### src/rtl/pc_pkg.sv
`default_nettype none
// ============================================================================
// Module      : pc_pkg
// Description : Shared definitions for the Risco-5 fetch-stage program
//               counter: default configuration constants and the next-PC
//               source select encoding.
// Revision    : 1.0 - initial release
// ============================================================================
package pc_pkg;

    localparam int c_DEF_WIDTH        = 32;
    localparam int c_DEF_STEP         = 4;
    localparam int c_DEF_RESET_VECTOR = 0;
    localparam int c_DEF_RAS_DEPTH    = 4;

    // Source of the next PC value.
    typedef enum logic [1:0] {
        PC_HOLD = 2'd0,
        PC_RET  = 2'd1,
        PC_LOAD = 2'd2,
        PC_INC  = 2'd3
    } pc_sel_e;

endpackage : pc_pkg
`default_nettype wire

### src/rtl/ras_stack.sv
`default_nettype none
// ============================================================================
// Module      : ras_stack
// Description : Circular LIFO used as a return-address stack. A push while
//               full overwrites the oldest entry and leaves the count at
//               DEPTH. A pop while empty is ignored. Pop wins over push when
//               both are requested. rst clears the stack synchronously.
// Ports       : clk, rst          - clock / synchronous active-high clear
//               i_push, i_pop     - stack operations
//               i_push_data       - value pushed
//               o_top             - most recently pushed valid entry
//               o_count           - number of valid entries (0..DEPTH)
//               o_empty, o_full   - count == 0 / count == DEPTH
// Revision    : 1.0 - initial release
// ============================================================================
module ras_stack #(
    parameter int WIDTH = 32,
    parameter int DEPTH = 4
) (
    input  logic                    clk,
    input  logic                    rst,
    input  logic                    i_push,
    input  logic                    i_pop,
    input  logic [WIDTH-1:0]        i_push_data,
    output logic [WIDTH-1:0]        o_top,
    output logic [$clog2(DEPTH):0]  o_count,
    output logic                    o_empty,
    output logic                    o_full
);

    localparam int                 c_PTR_W      = $clog2(DEPTH);
    localparam int                 c_CNT_W      = c_PTR_W + 1;
    localparam logic [c_CNT_W-1:0] c_FULL_COUNT = c_CNT_W'(DEPTH);

    logic [WIDTH-1:0]   r_mem [DEPTH];
    logic [c_PTR_W-1:0] r_wr_ptr;     // next slot to write
    logic [c_CNT_W-1:0] r_count;
    logic [c_PTR_W-1:0] w_top_ptr;
    logic               w_do_pop;
    logic               w_do_push;

    // The pointer wraps naturally because DEPTH is a power of two; when the
    // stack is full the write slot is the oldest entry, so a push overwrites it.
    assign w_top_ptr = r_wr_ptr - c_PTR_W'(1);
    assign w_do_pop  = i_pop & ~o_empty;
    assign w_do_push = i_push & ~i_pop;

    always_ff @(posedge clk) begin
        if (w_do_push) begin
            r_mem[r_wr_ptr] <= i_push_data;
        end
    end

    always_ff @(posedge clk) begin
        if (rst) begin
            r_wr_ptr <= '0;
            r_count  <= '0;
        end else if (w_do_pop) begin
            r_wr_ptr <= w_top_ptr;
            r_count  <= r_count - c_CNT_W'(1);
        end else if (w_do_push) begin
            r_wr_ptr <= r_wr_ptr + c_PTR_W'(1);
            if (!o_full) begin
                r_count <= r_count + c_CNT_W'(1);
            end
        end
    end

    assign o_top   = r_mem[w_top_ptr];
    assign o_count = r_count;
    assign o_empty = (r_count == '0);
    assign o_full  = (r_count == c_FULL_COUNT);

endmodule : ras_stack
`default_nettype wire

### src/rtl/program_counter.sv
`default_nettype none
// ============================================================================
// Module      : program_counter
// Description : Parametrised fetch-stage program counter with stall, fixed
//               next-PC priority (reset > stall > ret > load > inc > hold),
//               misalignment flag and optional return-address stack.
//               Optional feature macro: PC_RAS_EN (enables RAS, call/ret
//               handling and ret_underflow).
// Ports       : clk, reset          - clock / synchronous active-high reset
//               stall               - hold all state
//               inc, load, target   - advance by STEP / load target
//               call, ret           - push return address / pop into pc
//               pc, misaligned      - current pc and its alignment flag
//               ras_count, ras_empty, ras_full, ret_underflow - RAS status
// Revision    : 1.0 - initial release
// ============================================================================
module program_counter
    import pc_pkg::*;
#(
    parameter int               WIDTH        = c_DEF_WIDTH,
    parameter logic [WIDTH-1:0] RESET_VECTOR = WIDTH'(c_DEF_RESET_VECTOR),
    parameter int               STEP         = c_DEF_STEP,
    parameter int               RAS_DEPTH    = c_DEF_RAS_DEPTH
) (
    input  logic                        clk,
    input  logic                        reset,
    input  logic                        stall,
    input  logic                        inc,
    input  logic                        load,
    input  logic [WIDTH-1:0]            target,
    input  logic                        call,
    input  logic                        ret,
    output logic [WIDTH-1:0]            pc,
    output logic                        misaligned,
    output logic [$clog2(RAS_DEPTH):0]  ras_count,
    output logic                        ras_empty,
    output logic                        ras_full,
    output logic                        ret_underflow
);

    localparam int               c_LSB_W = $clog2(STEP);
    localparam logic [WIDTH-1:0] c_STEP  = WIDTH'(STEP);

    logic [WIDTH-1:0] r_pc;
    logic [WIDTH-1:0] w_pc_next;
    logic [WIDTH-1:0] w_pc_inc;
    logic [WIDTH-1:0] w_ras_top;
    logic             w_ras_empty;
    logic             w_ret_req;
    logic             w_call_req;
    logic             w_push;
    logic             w_pop;
    logic             w_underflow_set;
    pc_sel_e          w_sel;

    // Also the return address for a call: pc+STEP of the pre-update pc.
    assign w_pc_inc = r_pc + c_STEP;

    always_comb begin
        w_sel           = PC_HOLD;
        w_push          = 1'b0;
        w_pop           = 1'b0;
        w_underflow_set = 1'b0;
        if (!stall) begin
            if (w_ret_req) begin
                // An empty-stack ret still claims the cycle: load/inc are dropped.
                if (!w_ras_empty) begin
                    w_sel = PC_RET;
                    w_pop = 1'b1;
                end else begin
                    w_underflow_set = 1'b1;
                end
            end else if (load) begin
                w_sel  = PC_LOAD;
                w_push = w_call_req;
            end else if (inc) begin
                w_sel = PC_INC;
            end
        end
    end

    always_comb begin
        w_pc_next = r_pc;
        case (w_sel)
            PC_RET:  w_pc_next = w_ras_top;
            PC_LOAD: w_pc_next = target;
            PC_INC:  w_pc_next = w_pc_inc;
            default: w_pc_next = r_pc;
        endcase
    end

    always_ff @(posedge clk) begin
        if (reset) begin
            r_pc <= RESET_VECTOR;
        end else begin
            r_pc <= w_pc_next;
        end
    end

    assign pc = r_pc;

    generate
        if (c_LSB_W == 0) begin : g_mis_none
            assign misaligned = 1'b0;
        end else begin : g_mis_chk
            assign misaligned = |r_pc[c_LSB_W-1:0];
        end
    endgenerate

`ifdef PC_RAS_EN
    logic r_ret_underflow;

    assign w_ret_req  = ret;
    assign w_call_req = call;

    ras_stack #(
        .WIDTH (WIDTH),
        .DEPTH (RAS_DEPTH)
    ) u_ras_stack (
        .clk         (clk),
        .rst         (reset),
        .i_push      (w_push),
        .i_pop       (w_pop),
        .i_push_data (w_pc_inc),
        .o_top       (w_ras_top),
        .o_count     (ras_count),
        .o_empty     (w_ras_empty),
        .o_full      (ras_full)
    );

    always_ff @(posedge clk) begin
        if (reset) begin
            r_ret_underflow <= 1'b0;
        end else if (w_underflow_set) begin
            r_ret_underflow <= 1'b1;
        end
    end

    assign ras_empty     = w_ras_empty;
    assign ret_underflow = r_ret_underflow;
`else
    logic w_unused;

    assign w_ret_req     = 1'b0;
    assign w_call_req    = 1'b0;
    assign w_ras_top     = '0;
    assign w_ras_empty   = 1'b1;
    assign ras_count     = '0;
    assign ras_empty     = 1'b1;
    assign ras_full      = 1'b0;
    assign ret_underflow = 1'b0;
    assign w_unused      = ^{call, ret, w_push, w_pop, w_underflow_set};
`endif

endmodule : program_counter
`default_nettype wire

### config.mk
export PLATFORM = asap7
export DESIGN_NAME = program_counter
export DESIGN_NICKNAME = d
export VERILOG_FILES = /design/src/rtl/pc_pkg.sv /design/src/rtl/ras_stack.sv /design/src/rtl/program_counter.sv
export SDC_FILE = /design/constraint.sdc
export NUM_CORES = 1
export LEC_CHECK = 0
export ABC_AREA = 1
export BUFFER_PORTS_ARGS = -buffer_cell BUFx2_ASAP7_75t_R
export CAP_MARGIN = 20
export CORE_MARGIN = 1.2
export CORE_UTILIZATION = 45
export CORNER = TC
export DETAILED_ROUTE_END_ITERATION = 12
export GPL_ROUTABILITY_DRIVEN = 0
export PLACE_DENSITY = 0.71
export SLEW_MARGIN = 40
export SYNTH_ARGS = -nofsm -noshare
export SYNTH_HDL_FRONTEND = slang
export SYNTH_SLANG_ARGS = --single-unit
export TNS_END_PERCENT = 10
### constraint.sdc
# times in ps, capacitances in fF
create_clock -name clk -period 510 [get_ports clk]
set_input_delay 25.5 -clock clk [delete_from_list [all_inputs] [get_ports clk]]
set_output_delay 25.5 -clock clk [all_outputs]
set_load 10 [all_outputs]
# ---- Yosys cells after proc, flatten, opt, wreduce, memory -nomap -nowiden
# Cells that the tools add are included.
dict set report classes {
  eq_ne 3
  muxes 4
  reduce_logical 2
  n_addsub 1
}
# op count
set op_table {}
lappend op_table {{$pmux 32 s3} 1}
lappend op_table {{$add 32x3->32 const B} 1}
lappend op_table {{$mux 2} 3}
lappend op_table {{$eq 2x2->1 const B} 2}
lappend op_table {{$reduce_bool 3->1} 1}
lappend op_table {{$eq 2x1->1 const B} 1}
lappend op_table {{$reduce_or 2->1} 1}
dict set report totals {
  register_bits 32
  output_inout_bits 39
}

# ---- Longest topological paths before layout
# Gate-level depths: netlist (run 1).
dict set report depth {
  ltp_word 5
  mapped_depth 9
  mapped_depth_nobuf 8
}

# ---- Worst setup path after synthesis (run 1)
# Ideal clock, no wire load.
dict set report synth_timing {
  kind {reg-to-reg}
  start {reg r_pc[3] (netlist: pc[3])}
  end {reg r_pc[31] (netlist: pc[31])}
  path_buffers 0
  arrival_time_ps 233.9
  slack_ps 254.6
  required_ps 488.6
  setup_ps 21.4
  stages_incl_launch_ff 9
  path_cell_list {DFFHQNx1 > NOR2x2 > NAND2x2 > NOR2x1 > NAND2x2 > NOR2x1 > AOI21x1 > NAND2x1 > AOI21x1}
}
dict set report synth_via {
  elab_chain_cells 2
}
# element line
set synth_rtl {}
lappend synth_rtl {{from (decl)} program_counter.sv:44} ;# logic [WIDTH-1:0] r_pc;
lappend synth_rtl {{from (signal assigned)} program_counter.sv:96} ;# r_pc <= w_pc_next;
lappend synth_rtl {{$add 32x3->32} program_counter.sv:57} ;# assign w_pc_inc = r_pc + c_STEP;
lappend synth_rtl {{$pmux 32 s3} program_counter.sv:84} ;# case (w_sel)
# Every way passes these cells.
# A chain may end at the register's enable or synchronous reset.

# ---- Worst setup path in the final report (run 1)
# Same ends and word-level chain as after synthesis.

==> impl_metrics.toml, run 1 <==
[status]
outcome = "complete, no violations"

[global_routing]
grt_max_degree = 27
grt.total_usage = 0.07803
grt_pass1_vias = 2982
grt_first_pass_wirelength_um = 1362
gr-total-overflow = 0

[clocking]
cts.repair.resized = 0
clk_path_buf_depth = 2
clock_sinks = 32
root_buffer = "BUFx2"
cts_setup_buffers = 0
h-tree-depth = 2
cts_tree = "built"
cts_buffers = 5
clkTransAtPathRegs_ps = 32
clock_latency_ps = 51

[synth]
yosys_warnings = 1
yosys_register_bits = 32
synth.distinct_cells = 27
syn-instance-count = 339
syn_area_um2 = 36.83
avgSynthCellArea_um2 = 0.1086
yosysSeqAreaShare = 0.2534

[sta]
worst_hold_slack_ps = 9.380
setup_violations = 0
relSlewSlack = 0.4686
fin_setup_tns_ps = 0
drv_slew = 0
timing.fmax_mhz = 3555
hold_viol_final = 0
rsz0062_at_grt = "no"
finClkSkew_ps = 3.785
period_minus_slack_ps = 281.3
worst_slew_pin_slew_ps = 170.1
fin_crit_sh = 0.5515

[flow_run]
maxCapViolCount = 0

[worst_setup_path]
worstSetupPathType = "reg2reg"
crit_fanout = 6
r2r-end = "pc[31]$_SDFFE_PP0P_"
reg2reg_depth = 8
r2r_slack_ps = 229
worstPathRequired_ps = 547
start_kind = "flop"
crit_path_start = "pc[3]$_SDFFE_PP0P_"
cp_slowest_cell = "DFFHQNx1"
end_kind = "flop"
reg2reg_from = "pc[3]$_SDFFE_PP0P_"
worst_path_dominant_cell_family = "simple AND/OR/NAND/NOR gates"
crit_buf_inv = 0
crit_arrival_ps = 318
worst_path_largest_cell_delay_ps = 74
crit_path_cell_trace = "NOR2x2 > NAND2x2 > NOR2x1 > NAND2x2 > NOR2x1 > AOI21x1 > NAND2x1 > AOI21x1"

[pwr]
total_power_uw = 185.2
seq_power_share = 0.458
netSwitchingPower_uw = 69.80
powerDensity_mw_per_mm2 = 4215
pwr-share-clk = 0.234
intPower_uw = 115.4
p_comb_frac = 0.309
power.share.switching = 0.3768
ir_worst_vdd_v = 0.001208
p_leak_nw = 34.75

[min_path]
whs_endpoint = "pc[8]$_SDFFE_PP0P_"
hp-start = "target[8]"
worstHoldPathCells = 4
hold_path.class = "in2reg"

[floorplan]
start_util = 0.4755
dieArea_um2 = 131.0
io_pins = 78
chipWidth_um = 11.45
rows = 32
core_area_um2 = 77.45
die_h_um = 11.45

[placement]
io_buffers = 69
placed_cell_area_um2 = 42.73
hpwl_um = 668.6
dp_cells = 459

[detailed_routing]
viasPerCell = 6.463
drt_iter0_markers = 34
firstDrtPassIters = 3
wl_per_cell_um = 1.777
route.m3.wl_um = 407
wl_m2_um = 314
drc_errors = 0
vias = 3070
dr_wl_m4_um = 80
ant_nets = 0
routed_wirelength_um = 844

[finish]
largest_reg_flops = 32
finalInstanceArea_um2 = 43.94
syn2layout_area_growth_pct = 19.32
layout.cells.non_filler = 475
fin_nets = 449
n_antenna_cell = 0
drive_gt1_frac = 0.3041
## power groups by stage
stage | sequential, mW | clock (mW) | combinational, mW
finish | 0.0848 | 0.0433 | 0.0572
global route | 0.0852 | 0.0459 | 0.0594
CTS | 0.0848 | 0.0439 | 0.0574
detailed placement | 0.0880 | 0 | 0.0563
global placement | 0.0879 | 0 | 0.0549
floorplan | 0.0870 | 0 | 0.0455
## placed cells by master (no fill, tap or decap), drive strengths merged
| cell type | n |
|---|---|
| NAND2 | 52 |
| AO21 | 13 |
| OR2 | 1 |
| TIEHI | 1 |
| INV | 59 |
| AO32 | 24 |
| AND2 | 4 |
| OR3 | 3 |
| NAND3 | 4 |
| BUF | 89 |
| XOR2 | 1 |
| NOR2 | 48 |
| OAI21 | 13 |
| TIELO | 5 |
| AOI21 | 37 |
| OA21 | 19 |
| OR4 | 1 |
| DFFHQN | 32 |
| AND3 | 4 |
| AOI221 | 1 |
## worst min-delay path, delay by kind of cell
family | cells | cell delay [ps]
AO/OA/AOI/OAI | 2 | 21
buffers and inverters | 2 | 33
## how the worst max path moves through the flow
| stage | cells after the start | to | slack (ps) |
|---|---|---|---|
| after detailed placement | 7 | pc[17]$_SDFFE_PP0P_ | 177 |
| after CTS | 8 | pc[31]$_SDFFE_PP0P_ | 229 |
| final | 8 | pc[31]$_SDFFE_PP0P_ | 229 |
| after floorplan | 8 | pc[31]$_SDFFE_PP0P_ | 255 |
| after global routing | 8 | pc[31]$_SDFFE_PP0P_ | 214 |
| after global placement | 7 | pc[17]$_SDFFE_PP0P_ | 181 |
## metal layers
| metal | GRT usage | part of all wire | vias up |
|---|---|---|---|
| M1 | - | - | 1240 |
| M7 | 0 | 0 | - |
| M2 | 0.1620 | 0.37 | 1614 |
| M5 | 0.02347 | 0.049 | 0 |
| M4 | 0.02750 | 0.095 | 46 |
| M6 | 0 | 0 | 0 |
| M3 | 0.1643 | 0.48 | 170 |
## final cells by class
class                   count  area, um^2
tie cells                   6      0.2624
flip-flops and latches     32       9.331
clock buffers               8      0.6269
multi-input cells         225       23.08
repair buffers             81       6.109
fillers                   504       33.50
inverters                  59       2.668
well taps                  64       1.866
## synth_stat cells
cell	instances	area, um^2
AND2x2	4	0.3499
OR4x1	1	0.1021
OAI21x1	13	1.516
AO32x1	24	2.799
AOI21x1	37	4.316
BUFx2	16	1.166
XOR2x2	1	0.1604
OR2x2	1	0.08748
OA21x2	19	1.939
INVx2	1	0.05832
INVx1	56	2.449
OR3x1	3	0.2624
AND3x1	4	0.3499
INVx4	1	0.08748
NAND2x1	47	4.112
TIELOx1	1	0.04374
NAND3x1	4	0.6415
AOI221x1	1	0.2041
TIEHIx1	1	0.04374
DFFHQNx1	32	9.331
NOR2x1	45	3.937
NOR2x2	3	0.4374
INVx3	1	0.07290
BUFx3	4	0.3499
BUFx6f	1	0.1458
NAND2x2	5	0.7290
AO21x1	13	1.137
## stage by stage
stage                     utilization  setup slack, ps
after floorplan                     -            254.6
after global placement         0.5465            180.7
after detailed placement       0.5518            177.1
after CTS                      0.5674            228.8
after global routing           0.5674            214.0
final                          0.5674            228.7
## cells by family after synthesis
| logic type | count (synthesis) | synth area share |
|---|---|---|
| flip-flops | 32 | 0.2534 |
| AND/OR/NAND/NOR | 117 | 0.2989 |
| XOR/XNOR | 1 | 0.004355 |
| other | 2 | 0.002375 |
| buffers and inverters | 80 | 0.1176 |
| AO/OA/AOI/OAI | 107 | 0.3234 |
## repair_timing
action,in CTS,in global routing
hold buffers,8,0
hold endpoints to repair,8,0
setup endpoints to repair,0,0
Note: power is estimated with default switching activity, not from simulation.
==> run 2: changes to the inputs <==
--- a/config.mk
+++ b/config.mk
@@ -5,7 +5,7 @@
 export SDC_FILE = /design/constraint.sdc
 export NUM_CORES = 1
 export LEC_CHECK = 0
-export ABC_AREA = 1
+export ABC_AREA = 0
 export BUFFER_PORTS_ARGS = -buffer_cell BUFx2_ASAP7_75t_R
 export CAP_MARGIN = 20
 export CORE_MARGIN = 1.2
@@ -13,7 +13,7 @@
 export CORNER = TC
 export DETAILED_ROUTE_END_ITERATION = 12
 export GPL_ROUTABILITY_DRIVEN = 0
-export PLACE_DENSITY = 0.71
+export PLACE_DENSITY = 0.75
 export SLEW_MARGIN = 40
 export SYNTH_ARGS = -nofsm -noshare
 export SYNTH_HDL_FRONTEND = slang
==> constraint.sdc (replaced) <==
# times in ps, capacitances in fF
create_clock -name clk -period 225 [get_ports clk]
set_input_delay 11.25 -clock clk [delete_from_list [all_inputs] [get_ports clk]]
set_output_delay 11.25 -clock clk [all_outputs]
set_load 10 [all_outputs]
==> run 2 against run 1 <==
Against the previous run: the flow now finishes with violations (setup timing); clock skew is 0.87 ps higher; core utilization is 8.8 points higher; cell count is 1.5% lower; routed wire length is 0.36% higher; synthesized area is 17% lower; sequential share of layout area is 0.17 points higher; combinational power grew to 2.5 times the previous value; fmax is 4.1% higher; worst setup slack worse by 270 ps; via count is 0.72% higher; non-clock buffer count is 71 higher; critical endpoint is now pc[16]$_SDFFE_PP0P_.
==> impl_metrics.toml, run 2 <==
[status]
outcome = "complete, but fails checks"
violations = "setup timing"

[worst_setup_path]
end_kind = "flop"
crit_arrival_ps = 321
worstSetupPathType = "reg2reg"
crit_fanout = 8
worstPathRequired_ps = 276
start_kind = "flop"

[detailed_routing]
viasPerCell = 6.607
vias = 3092
wl_m2_um = 303
top_layer = "M5"
drc_errors = 0
wl_per_cell_um = 1.810
firstDrtPassIters = 4
routed_wirelength_um = 847
route.m3.wl_um = 411
drt_iter0_markers = 85
ant_nets = 0
dr_wl_m4_um = 92

[synth]
yosys_warnings = 1
synth_top_cell_area_share = 0.3039
syn_area_um2 = 30.71
yosys_register_bits = 32
async_reset_ff_frac = 0
synth_commonest_cells = "INVx1, DFFHQNx1, OR3x1"
yosysSeqAreaShare = 0.3039
syn-instance-count = 266
synth.area.top_cells = "DFFHQNx1, OR3x1, AO32x1"
synth.distinct_cells = 29
avgSynthCellArea_um2 = 0.1154
synthFlopType = "DFFHQNx1"
synth_largest_area_cell = "DFFHQNx1"
synth.most_common_cell = "INVx1"

[clocking]
cts_buffers = 5
cts_tree = "built"
clkTransAtPathRegs_ps = 31
clk_path_buf_depth = 2
h-tree-depth = 2
clock_latency_ps = 51
root_buffer = "BUFx2"
clock_sinks = 32

[sta]
rsz0062_at_grt = "yes"
finClkSkew_ps = 4.653
fin_crit_sh = 1.201
period_minus_slack_ps = 270.2
worst_slew_pin_slew_ps = 59.94
relSlewSlack = 0.8127
timing.fmax_mhz = 3701
drv_slew = 0
setup_violations = 26
worst_hold_slack_ps = 4.665
hold_viol_final = 0
timing.final.ws_setup_ps = -45.23

[min_path]
hold_path.class = "in2reg"

[finish]
fin_nets = 447
syn2layout_area_growth_pct = 41.98
final_util = 0.6557
final_cell_mix = "BUFx2, BUFx3, INVx1"
drive_gt1_frac = 0.4951
largest_reg_flops = 32
n_antenna_cell = 0
finalInstanceArea_um2 = 43.59
mostFrequentLayoutCell = "BUFx2"

[floorplan]
chipWidth_um = 10.66
io_pins = 78
core_area_um2 = 66.48
dieArea_um2 = 113.6
rows = 30
start_util = 0.4618
die_h_um = 10.66

[flow_run]
maxCapViolCount = 0

[pwr]
ir_worst_vdd_v = 0.002258
total_power_uw = 430.0
p_leak_nw = 42.49
powerDensity_mw_per_mm2 = 9864

[placement]
io_buffers = 69
hpwl_um = 666.7
placed_cell_area_um2 = 40.28
detailedPlace.worstSlack_ps = -50.72

[global_routing]
grt.total_usage = 0.09116
grt_pass1_vias = 2920
gr-total-overflow = 0
grt_max_degree = 19
grt_first_pass_wirelength_um = 1324
run 2: changes by cell type after synthesis, sizes merged, moves of 17 or more:
cell | previous run | this run
NAND2 | 52 | 8
NOR2 | 48 | 9
AOI21 | 37 | 5
OR3 | 3 | 30
INV | 59 | 37
OR4 | 1 | 18
run 2: through the flow:
step	TNS, ps	instances
floorplan	-794.2	270
global placement	-929.8	426
detailed placement	-1035	426
CTS	-923.1	460
global route	-1046	468
finish	-924.9	468
run 2: logic make-up (layout without fill, tap and decap cells):
logic type             count (synthesis)  in the layout  share of synthesized area
AND/OR/NAND/NOR                      102            102                     0.3048
AO/OA/AOI/OAI                         63             63                     0.2327
buffers and inverters                 58            196                     0.1078
flip-flops                            32             32                     0.3039
XOR/XNOR                               9              9                    0.04796
other                                  2              6                   0.002849
run 2: path summary, 6_finish.rpt:
check             cells after the start  slack (ps)                start             endpoint
hold reg to reg                       2          78  pc[31]$_SDFFE_PP0P_  pc[31]$_SDFFE_PP0P_
setup reg to reg                      6         -45   pc[6]$_SDFFE_PP0P_  pc[16]$_SDFFE_PP0P_
hold / removal                        3           5            target[0]   pc[0]$_SDFFE_PP0P_
setup / recovery                      6         -45   pc[6]$_SDFFE_PP0P_  pc[16]$_SDFFE_PP0P_
run 2: critical path, cell delays in order (launching register included):
cell      delay, ps
DFFHQNx1         57
OR4x2            62
OR4x1            56
BUFx3            27
OR3x1            28
AND3x1           16
OA21x2           22
run 2: final cells by class:
class | instances | area [um^2]
Clock buffer | 7 | 0.6415
Fill cell | 404 | 22.89
Inverter | 37 | 1.618
Multi-Input combinational cell | 174 | 18.04
Sequential cell | 32 | 9.331
Tap cell | 60 | 1.750
Tie cell | 6 | 0.2624
Timing Repair Buffer | 152 | 11.96
run 2: timing repair:
item / 4_1_cts / 5_1_grt
setup buffers: 3 / 1
endpoints found under the setup margin: 27 / 27
hold buffers: 24 / 7
gates resized for setup: 2 / 2
pin swaps: 19 / 11
endpoints found under the hold margin: 21 / 8
run 2: layer usage:
layer,GRT usage,vias to the layer above
M3,0.1875,215
M5,0.03126,0
M1,-,1226
M2,0.1947,1598
M4,0.02869,53
M6,0,0
M7,0,-
run 2: report_power, final:
group / total (mW) / switching [mW] / internal [mW]
Clock: 0.101 / 0.0557 / 0.0455
Combinational: 0.145 / 0.0856 / 0.0594
Sequential: 0.184 / 0.00550 / 0.178
==> run 3: changes to the inputs <==
==> constraint.sdc (replaced) <==
# times in ps, capacitances in fF
create_clock -name clk -period 220 [get_ports clk]
set_input_delay 11 -clock clk [delete_from_list [all_inputs] [get_ports clk]]
set_output_delay 11 -clock clk [all_outputs]
set_load 10 [all_outputs]
==> run 3 against run 2 <==
Against the previous run: the run still ends with setup timing unresolved; routed wire length unchanged; sequential cell count unchanged; non-clock buffer count fell by 4; critical path depth unchanged; clock-buffer cell count up 1; clock power hardly changed; worst hold slack worse by 2.0 ps; register-to-register slack got worse by 7 ps; fmax down 0.75%; largest cell class unchanged; largest power group unchanged; highest routed layer unchanged.
==> impl_metrics.toml, run 3 (synthesized netlist as in run 2, its figures left out) <==
[clocking]
cts_tree = "built"
clock_latency_ps = 51
clock_sinks = 32
root_buffer = "BUFx2"
clk_path_buf_depth = 2
h-tree-depth = 2
clkTransAtPathRegs_ps = 31
cts_buffers = 5

[worst_setup_path]
end_kind = "flop"
crit_path_start = "pc[5]$_SDFFE_PP0P_"
crit_path_cell_trace = "OR4x2 > BUFx3 > OR5x1 > XNOR2x2 > OA21x2 > NOR2x1"
crit_buf_inv = 1
worstSetupPathType = "reg2reg"
worst_path_largest_cell_delay_ps = 60
start_kind = "flop"
worst_path_dominant_cell_family = "simple AND/OR/NAND/NOR gates"
reg2reg_from = "pc[5]$_SDFFE_PP0P_"
crit_arrival_ps = 311
worstPathRequired_ps = 259
cp_slowest_cell = "OR4x2"
crit_fanout = 7

[sta]
hold_viol_final = 0
relSlewSlack = 0.8170
timing.final.ws_setup_ps = -52.27
worst_slew_pin_slew_ps = 58.55
timing.fmax_mhz = 3673
drv_slew = 0
fin_crit_sh = 1.238
fin_setup_tns_ps = -1090
setup_violations = 27
rsz0062_at_grt = "yes"
period_minus_slack_ps = 272.3
finClkSkew_ps = 4.216

[finish]
finalInstanceArea_um2 = 43.27
seq_area_um2 = 9.331
drive_gt1_frac = 0.4914
mostFrequentLayoutCell = "BUFx2"
fin_nets = 443
multiInputGateArea_um2 = 18.04
n_antenna_cell = 0
layout.cells.non_filler = 465
syn2layout_area_growth_pct = 40.93
fillCellCount = 380
largest_reg_flops = 32
final_cell_mix = "BUFx2, BUFx3, INVx1"

[status]
violations = "setup timing"
outcome = "complete, but fails checks"

[floorplan]
dieArea_um2 = 113.6
chipWidth_um = 10.66
rows = 30
die_h_um = 10.66
start_util = 0.4618
io_pins = 78
core_area_um2 = 66.48

[pwr]
ir_worst_vdd_v = 0.002086
p_leak_nw = 41.93
powerDensity_mw_per_mm2 = 10020

[placement]
placed_cell_area_um2 = 40.37
dp_cells = 427
hpwl_um = 671.2
io_buffers = 69
detailedPlace.worstSlack_ps = -59.54

[detailed_routing]
drt_iter0_markers = 86
routed_wirelength_um = 847
viasPerCell = 6.600
ant_nets = 0
wl_per_cell_um = 1.822
drc_errors = 0
vias = 3069
firstDrtPassIters = 2

[min_path]
hp-start = "target[19]"
hold_path.class = "in2reg"

[global_routing]
grt.total_usage = 0.09100
grt_max_degree = 19
grt_first_pass_wirelength_um = 1328
gr-total-overflow = 0
grt_pass1_vias = 3003

[flow_run]
maxCapViolCount = 0
run 3: power breakdown:
part           switching, mW  leakage, nW  internal, mW
clock                 0.0579        0.614        0.0402
combinational         0.0875         34.2        0.0601
sequential           0.00550         7.14         0.182
run 3: metal layers:
| layer | wire length (um) | share of wire | GRT usage |
|---|---|---|---|
| M2 | 296 | 0.35 | 0.1901 |
| M3 | 423 | 0.50 | 0.1930 |
| M4 | 92 | 0.11 | 0.02941 |
| M5 | 35 | 0.041 | 0.02754 |
| M6 | 0 | 0 | 0 |
| M7 | 0 | 0 | 0 |
run 3: area by class of cell:
cell class | count | share of cell area
Clock buffer | 8 | 0.01449
Inverter | 37 | 0.03740
Multi-Input combinational cell | 174 | 0.4168
Sequential cell | 32 | 0.2156
Tap cell | 60 | 0.04043
Tie cell | 6 | 0.006065
Timing Repair Buffer | 148 | 0.2692
run 3: worst min-delay path: stages:
cell	delay (ps)
BUFx2	15
INVx1	11
OA222x2	24
AOI211x1	9
run 3: per-stage QoR:
| step | total power, mW | hold slack (ps) | util |
|---|---|---|---|
| detailed placement | 0.3343 | 34.63 | 0.6072 |
| floorplan | 0.2921 | 19.67 | - |
| global route | 0.4443 | 0.2033 | 0.6509 |
| CTS | 0.4335 | 0.7750 | 0.6480 |
| global placement | 0.3333 | 34.29 | 0.6072 |
| finish | 0.4336 | 2.682 | 0.6509 |
run 3: final timing paths:
| kind | to | slack [ps] | cells past startpoint |
|---|---|---|---|
| worst max-delay path | pc[13]$_SDFFE_PP0P_ | -52 | 6 |
| worst min-delay path | pc[19]$_SDFFE_PP0P_ | 3 | 4 |
| worst max register to register | pc[13]$_SDFFE_PP0P_ | -52 | 6 |
| worst min register to register | pc[31]$_SDFFE_PP0P_ | 78 | 2 |
run 3: repair_timing:
action | CTS | global route
pin swaps | 22 | 3
endpoints found under the setup margin | 27 | 27
setup buffers | 1 | 1
hold buffers | 27 | 1
resized for setup | 2 | 2
endpoints found under the hold margin | 23 | 1
